## src/rtl/comp_pkg.sv

```systemverilog
// Shared types and defaults for the NMR fingerprint comparator.
// State encoding, legal core counts and default widths.
package comp_pkg;

  localparam int CORES_DMR     = 2;
  localparam int CORES_TMR     = 3;
  localparam int DEF_NUM_TASKS = 16;
  localparam int DEF_CRC_WIDTH = 32;
  localparam int DEF_TIMEOUT   = 1024;

  typedef enum logic [3:0] {
    S_IDLE          = 4'd0,
    S_SET_TASK      = 4'd1,
    S_LOAD0         = 4'd2,
    S_LOAD1         = 4'd3,
    S_CHECK_STATUS  = 4'd4,
    S_TASK_COMPLETE = 4'd5,
    S_COMPARE       = 4'd6,
    S_INCREMENT     = 4'd7,
    S_CHECK_DONE    = 4'd8,
    S_MISMATCH      = 4'd9,
    S_RESET_READY   = 4'd10,
    S_VERIFIED      = 4'd11,
    S_WRITE_STATUS  = 4'd12
  } state_e;

endpackage

```

## src/rtl/comp_voter.sv

```systemverilog
// Combinational fingerprint voter for 2 (exact match) or 3 (majority)
// cores; reports the outvoted core when a majority masks a fault.
module comp_voter
  import comp_pkg::*;
#(
  parameter int NUM_CORES = CORES_DMR,
  parameter int CRC_WIDTH = DEF_CRC_WIDTH
) (
  input  logic [NUM_CORES*CRC_WIDTH-1:0] fprint,
  output logic                           pass,
  output logic [NUM_CORES-1:0]           faulty
);

  logic [CRC_WIDTH-1:0] f0, f1;

  assign f0 = fprint[0 +: CRC_WIDTH];
  assign f1 = fprint[CRC_WIDTH +: CRC_WIDTH];

  if (NUM_CORES == CORES_TMR) begin : g_tmr
    logic [CRC_WIDTH-1:0] f2;
    logic e01, e02, e12;

    assign f2  = fprint[2*CRC_WIDTH +: CRC_WIDTH];
    assign e01 = (f0 == f1);
    assign e02 = (f0 == f2);
    assign e12 = (f1 == f2);

    always_comb begin
      pass   = 1'b1;
      faulty = '0;
      priority case (1'b1)
        e01 && e12: pass = 1'b1;
        e01:        faulty = NUM_CORES'(3'b100);
        e02:        faulty = NUM_CORES'(3'b010);
        e12:        faulty = NUM_CORES'(3'b001);
        default:    pass = 1'b0;
      endcase
    end
  end else begin : g_dmr
    assign pass   = (f0 == f1);
    assign faulty = '0;
  end

endmodule

```

## src/rtl/comparator_nmr.sv

```systemverilog
// Round-robin task scanner and fingerprint compare FSM for NMR cores.
// Define COMP_TIMEOUT_EN to add the handshake watchdog and comp_timeout.
module comparator_nmr
  import comp_pkg::*;
#(
  parameter int NUM_TASKS      = DEF_NUM_TASKS,
  parameter int NUM_CORES      = CORES_DMR,
  parameter int CRC_WIDTH      = DEF_CRC_WIDTH,
  parameter int TIMEOUT_CYCLES = DEF_TIMEOUT
) (
  input  logic                           clk,
  input  logic                           reset_n,
  input  logic [NUM_TASKS-1:0]           fprints_ready,
  input  logic [NUM_TASKS-1:0]           checkin,
  input  logic [NUM_CORES*CRC_WIDTH-1:0] fprint,
  input  logic                           heads_match,
  input  logic [NUM_CORES-1:0]           tail_at_head,
  output logic [$clog2(NUM_TASKS)-1:0]   comp_task,
  output logic                           comp_reset_fprint_ready,
  input  logic                           reset_fprint_ack,
  output logic                           comp_task_verified,
  input  logic                           fprint_reg_ack,
  output logic                           comp_status_write,
  input  logic                           comp_status_ack,
  output logic                           comp_increment_tail_pointer,
  output logic                           comp_mismatch_detected,
  output logic [NUM_CORES-1:0]           comp_faulty_core,
  output logic                           comp_busy
`ifdef COMP_TIMEOUT_EN
  ,
  output logic                           comp_timeout
`endif
);

  localparam int TW = $clog2(NUM_TASKS);

  state_e               state_q, state_d, state_nxt;
  logic [TW-1:0]        task_q, task_d;
  logic [TW-1:0]        last_q, last_d;
  logic [TW-1:0]        pick_q, pick_d;
  logic                 mm_q, mm_d;
  logic [NUM_CORES-1:0] faulty_q, faulty_d;

  logic [NUM_TASKS-1:0] req;
  logic [TW-1:0]        scan_idx, pick_idx;
  logic                 pick_found;
  logic                 task_done;
  logic                 vote_pass;
  logic [NUM_CORES-1:0] vote_faulty;

  assign req       = fprints_ready | checkin;
  assign task_done = checkin[task_q];

  comp_voter #(
    .NUM_CORES (NUM_CORES),
    .CRC_WIDTH (CRC_WIDTH)
  ) u_voter (
    .fprint (fprint),
    .pass   (vote_pass),
    .faulty (vote_faulty)
  );

  // Walk downward so the last hit is the first index after last_q.
  always_comb begin
    pick_found = 1'b0;
    pick_idx   = '0;
    scan_idx   = '0;
    for (int i = NUM_TASKS - 1; i >= 0; i--) begin
      scan_idx = TW'((int'(last_q) + i + 1) % NUM_TASKS);
      if (req[scan_idx]) begin
        pick_found = 1'b1;
        pick_idx   = scan_idx;
      end
    end
  end

  always_comb begin
    state_nxt = state_q;
    task_d    = task_q;
    last_d    = last_q;
    pick_d    = pick_q;
    mm_d      = mm_q;
    faulty_d  = faulty_q;
    unique case (state_q)
      S_IDLE: begin
        task_d   = '0;
        mm_d     = 1'b0;
        faulty_d = '0;
        if (pick_found) begin
          pick_d    = pick_idx;
          state_nxt = S_SET_TASK;
        end
      end
      S_SET_TASK: begin
        task_d    = pick_q;
        last_d    = pick_q;
        state_nxt = S_LOAD0;
      end
      S_LOAD0:        state_nxt = S_LOAD1;
      S_LOAD1:        state_nxt = S_CHECK_STATUS;
      S_CHECK_STATUS:
        state_nxt = task_done ? S_TASK_COMPLETE : S_COMPARE;
      S_TASK_COMPLETE: begin
        if (!heads_match)       state_nxt = S_MISMATCH;
        else if (&tail_at_head) state_nxt = S_VERIFIED;
        else                    state_nxt = S_COMPARE;
      end
      S_COMPARE: begin
        faulty_d  = faulty_q | vote_faulty;
        state_nxt = vote_pass ? S_INCREMENT : S_MISMATCH;
      end
      S_INCREMENT:    state_nxt = S_CHECK_DONE;
      S_CHECK_DONE:
        state_nxt = (|tail_at_head) ? S_RESET_READY : S_COMPARE;
      S_MISMATCH: begin
        mm_d      = 1'b1;
        state_nxt = S_RESET_READY;
      end
      S_RESET_READY: begin
        if (reset_fprint_ack)
          state_nxt = (task_done || mm_q) ? S_VERIFIED : S_IDLE;
      end
      S_VERIFIED:
        if (fprint_reg_ack) state_nxt = S_WRITE_STATUS;
      S_WRITE_STATUS:
        if (comp_status_ack) state_nxt = S_IDLE;
      default:        state_nxt = S_IDLE;
    endcase
  end

`ifdef COMP_TIMEOUT_EN
  localparam int CW = $clog2(TIMEOUT_CYCLES) + 1;
  localparam logic [CW-1:0] TMO_LAST = CW'(TIMEOUT_CYCLES - 1);

  logic [CW-1:0] tmo_cnt_q, tmo_cnt_d;
  logic          tmo_q, tmo_d;
  logic          waiting, stay, tmo_hit;

  assign waiting = (state_q == S_RESET_READY) ||
                   (state_q == S_VERIFIED) ||
                   (state_q == S_WRITE_STATUS);
  // Wait states only move on their ack, so "stay" means no ack yet.
  assign stay    = waiting && (state_nxt == state_q);
  assign tmo_hit = stay && (tmo_cnt_q == TMO_LAST);

  always_comb begin
    tmo_d     = tmo_hit;
    tmo_cnt_d = '0;
    state_d   = tmo_hit ? S_IDLE : state_nxt;
    if (stay && !tmo_hit) tmo_cnt_d = tmo_cnt_q + 1'b1;
  end

  always_ff @(posedge clk) begin
    if (!reset_n) begin
      tmo_cnt_q <= '0;
      tmo_q     <= 1'b0;
    end else begin
      tmo_cnt_q <= tmo_cnt_d;
      tmo_q     <= tmo_d;
    end
  end

  assign comp_timeout = tmo_q;
`else
  assign state_d = state_nxt;
`endif

  always_ff @(posedge clk) begin
    if (!reset_n) begin
      state_q  <= S_IDLE;
      task_q   <= '0;
      last_q   <= TW'(NUM_TASKS - 1);
      pick_q   <= '0;
      mm_q     <= 1'b0;
      faulty_q <= '0;
    end else begin
      state_q  <= state_d;
      task_q   <= task_d;
      last_q   <= last_d;
      pick_q   <= pick_d;
      mm_q     <= mm_d;
      faulty_q <= faulty_d;
    end
  end

  assign comp_task                   = task_q;
  assign comp_reset_fprint_ready     = (state_q == S_RESET_READY);
  assign comp_task_verified          = (state_q == S_VERIFIED);
  assign comp_status_write           = (state_q == S_WRITE_STATUS);
  assign comp_increment_tail_pointer = (state_q == S_INCREMENT);
  assign comp_mismatch_detected      = mm_q;
  assign comp_faulty_core            = faulty_q;
  assign comp_busy                   = (state_q != S_IDLE);

endmodule

```

## config.mk

```make
export PLATFORM = asap7
export DESIGN_NAME = comparator_nmr
export DESIGN_NICKNAME = d
export VERILOG_FILES = /design/src/rtl/comp_pkg.sv /design/src/rtl/comp_voter.sv /design/src/rtl/comparator_nmr.sv
export SDC_FILE = /design/constraint.sdc
export NUM_CORES = 1
export LEC_CHECK = 0
export BUFFER_PORTS_ARGS = -buffer_cell BUFx2_ASAP7_75t_R
export CAP_MARGIN = 20
export CORE_ASPECT_RATIO = 0.8
export CORE_MARGIN = 1.2
export CORE_UTILIZATION = 56
export CORNER = BC
export DETAILED_ROUTE_END_ITERATION = 10
export HOLD_SLACK_MARGIN = 12.0
export PLACE_DENSITY = 0.84
export SYNTH_ARGS = -nofsm -noshare
export SYNTH_HDL_FRONTEND = slang
export SYNTH_SLANG_ARGS = --single-unit
```

## constraint.sdc

```tcl
# times in ps, capacitances in fF
create_clock -name clk -period 390 [get_ports clk]
set_input_delay 78 -clock clk [delete_from_list [all_inputs] [get_ports clk]]
set_output_delay 78 -clock clk [all_outputs]
set_load 5 [all_outputs]
```

==> metrics.md <==
| Metric | Value |
|---|---|
| Number of port buffers | 113 |
| Level count of the clock H-tree | 1 |
| Overall Power | 0.00127 W |
| Clk_skew | 2.06 ps |
| Reg2reg end | state_q[3]$_SDFFE_PN0P_ |
| TritonCTS clock tree | done |
| Hold_ws | 47.2 ps |
| Via Count | 6035 |
| RSZ-0062 raised after global routing | false |
| Flop and latch count out of synthesis | 17 |
| Worst Setup Path Type | flip-flop to flip-flop |
| Total gr overflow | 0 |
| Sw Ratio | 0.484 |
| Clock latency at the later pin of the worst-skew pair | 38 ps |
| Clock power share | 0.033 |
| R2R Setup Slk | 15 ps |
| Fmax | 2660 MHz |
| Reg power frac | 0.090 |
| Final-report hold violation count | 0 |
| Vias in the first global route | 5603 |
| Setup Viol. Count Final | 0 |
| Type of the most critical hold path | flip-flop to flip-flop |
| Synth Instances | 559 |
| Post-route cell area | 72.2 um^2 |
| Final GP Congestion | 0.662 |
| Number of synthesis warnings | 1 |
| DP Area | 71.7 um^2 |
| Synthesis-to-finish area growth | 18.2% |
| IO Pins | 116 |
| Final ANT Viol Nets | 0 |
| Start point of the critical path | last_q[0]$_SDFFE_PN1P_ |
| Sw power | 0.000616 W |
| Gate power share | 0.877 |
| Die X-Extent | 14.1 um |
| Slew headroom | 0.700 |
| Clock-pin slew on the worst setup and hold paths | 15 ps |
| Ys async rst share | 0 |
| Yosys top cell by area | OA211x2 |
| Detailed Place HPWL | 1.41 mm |
| DRT Pass-1 Iters | 4 |
| Die Ht | 11.7 um |
| First-pass GRT wire length | 2.59 mm |
| PD cells | 17600 nW/um^2 |
| Share of layout cells above drive strength 1 | 0.494 |
| Worst setup endpoint | state_q[3]$_SDFFE_PN0P_ |
| Pleak | 49.4 nW |
| Critical path required time | 421 ps |
| Diodes inserted | 0 |
| Period utilization | 0.962 |
| Worst VDD drop | 4300 uV |
| Synth area leaders | OA211x2, XNOR2x2, DFFHQNx1, AO21x1, OR3x1 |
| Num CTS Buffers | 3 |
| Fin. max-slew vios | 0 |
| Clock tree buffer depth | 2 |
| Crit path time final | 375 ps |
| Row count | 34 |
| Vias per cell | 8.09 |
| Status | finished clean |
| Post-synthesis sequential area ratio | 0.0812 |
| Total GRT Usage | 0.119 |
| Nets@finish | 783 |
| Hold Buf Count CTS | 0 |
| Die area | 165 um^2 |
| Final WL | 1.64 mm |
| Post-CTS setup buffers | 0 |
| Clk sinks | 17 |
| DRC | 0 |
| Initial drt markers | 113 |
| Avg Inst Size Synth | 0.109 um^2 |
| CTS Root Cell | BUFx4 |
| R2R depth | 14 |
| Effective utilization at floorplan | 0.573 |
| Post-route setup TNS | 0 ps |
| Internal power | 0.000657 W |
| CP Capture Type | flip-flop |
| Top_reg_cell synth | DFFHQNx1 |
| Max capacitance violation total | 0 |
| CP Launch Type | flip-flop |
| Avg WL per Cell | 2.20 um |
| Worst-Margin Slew | 96.1 ps |
| Yosys top cell area share | 0.0841 |
| Core Box Area | 107 um^2 |
| Post-synth top cells | AO21x1, OR3x1, OA211x2 |
| Crit-path max FO | 26 |
| Mapped cell area | 61.0 um^2 |
| Largest net degree at the start of global routing | 27 |
| Most common cell in the netlist | AO21x1 |
| Crit path DAT | 406 ps |
| Reg-to-reg critical path startpoint | last_q[0]$_SDFFE_PN1P_ |
| Post-synthesis cell type count | 42 |
## cell usage in the layout, fill, tap and decap left out, types with 3 or more instances in the layout
cell type | netlist | final
XNOR2x2 | 32 | 32
AOI221x1 | 3 | 3
NOR3x1 | 10 | 10
NOR2x1 | 22 | 22
AO21x1 | 52 | 52
AND5x1 | 3 | 3
AO32x1 | 5 | 5
OR5x1 | 6 | 6
AND4x1 | 5 | 5
OR4x1 | 9 | 9
DFFHQNx1 | 17 | 17
AOI211x1 | 4 | 4
OA211x2 | 44 | 44
OAI22x1 | 3 | 3
BUFx3 | 3 | 30
XOR2x2 | 16 | 16
BUFx2 | 26 | 114
AND3x1 | 29 | 29
OA21x2 | 32 | 32
BUFx4 | 0 | 3
OR3x1 | 49 | 48
NAND2x1 | 37 | 36
AO221x1 | 12 | 12
OAI21x1 | 15 | 15
INVx1 | 39 | 39
BUFx6f | 3 | 5
AND2x2 | 23 | 23
OR2x2 | 23 | 23
AOI21x1 | 19 | 19
AO211x2 | 3 | 3
## routing by layer
metal / share of wire / routed length [um] / GRT usage
M7: 0 / 0 / 0
M6: 0 / 0 / 0
M5: 0.055 / 91 / 0.0295
M4: 0.15 / 244 / 0.0400
M3: 0.46 / 759 / 0.240
M2: 0.33 / 544 / 0.266
## flip-flops by register name, summed over array words and instances, names as in the netlist
| name | count |
|---|---|
| comp_mismatch_detected | 1 |
| pick_q | 4 |
| last_q | 4 |
| comp_task | 4 |
| state_q | 4 |
## final cells by class
cell class,count,area (um^2)
Tap cell,68,1.98
Inverter,40,1.78
Sequential cell,17,4.96
Multi-Input combinational cell,467,51.4
Clock buffer,4,0.379
Timing Repair Buffer,148,11.6
Fill cell,532,34.4
Tie cell,2,0.0875
## stage by stage
stage | instances | setup slack (ps) | util
2_1_floorplan | 560 | 10.1 | -
5_1_grt | 746 | 5.50 | 0.677
3_3_place_gp | 742 | 0.618 | 0.673
4_1_cts | 746 | 5.88 | 0.676
3_5_place_dp | 742 | -2.86 | 0.673
6_report | 746 | 14.7 | 0.677
## power by group through the flow
stage / clock (W) / sequential [W] / combinational (W)
global placement: 0 / 0.000115 / 0.00109
CTS: 0.0000420 / 0.000113 / 0.00110
floorplan: 0 / 0.000106 / 0.000938
global route: 0.0000449 / 0.000115 / 0.00115
finish: 0.0000423 / 0.000114 / 0.00112
detailed placement: 0 / 0.000115 / 0.00110
## critical path, cell delays in order, from the launching register on
cell and delay, ps:
DFFHQNx1 38, BUFx6f 22, BUFx6f 23, OR3x1 22
OA211x2 29, OR3x1 26, NAND3x1 18, OAI21x1 16
OR3x1 24, OR5x1 26, OR5x1 37, OA211x2 32
OA21x2 15, NAND2x1 10, OA211x2 20
## repair_timing
| item | in CTS | in global routing |
|---|---|---|
| setup endpoints to repair | 0 | 3 |
| hold endpoints to repair | 0 | 0 |
| gates resized for setup | 0 | 3 |
## logic make-up (layout without fill, tap and decap cells)
logic type	Yosys count	count (layout)	share of synthesized area
DFF	17	17	0.0812
other	1	2	0.000717
and+or+nand+nor	219	219	0.337
xor gates and xnor gates	49	49	0.129
buffers and inverters	74	192	0.0776
AOI/OAI and AO/OA	199	199	0.375
## worst min path at each step
stage,from,to,slack [ps],depth (start not counted)
2_1_floorplan,pick_q[2]$_SDFFE_PN0P_,pick_q[2]$_SDFFE_PN0P_,41,1
3_3_place_gp,pick_q[2]$_SDFFE_PN0P_,pick_q[2]$_SDFFE_PN0P_,45,1
3_5_place_dp,pick_q[2]$_SDFFE_PN0P_,pick_q[2]$_SDFFE_PN0P_,46,1
4_1_cts,pick_q[2]$_SDFFE_PN0P_,pick_q[2]$_SDFFE_PN0P_,47,1
5_1_grt,pick_q[2]$_SDFFE_PN0P_,pick_q[2]$_SDFFE_PN0P_,48,1
6_report,pick_q[2]$_SDFFE_PN0P_,pick_q[2]$_SDFFE_PN0P_,47,1
Power figures use the tool's default switching activity.
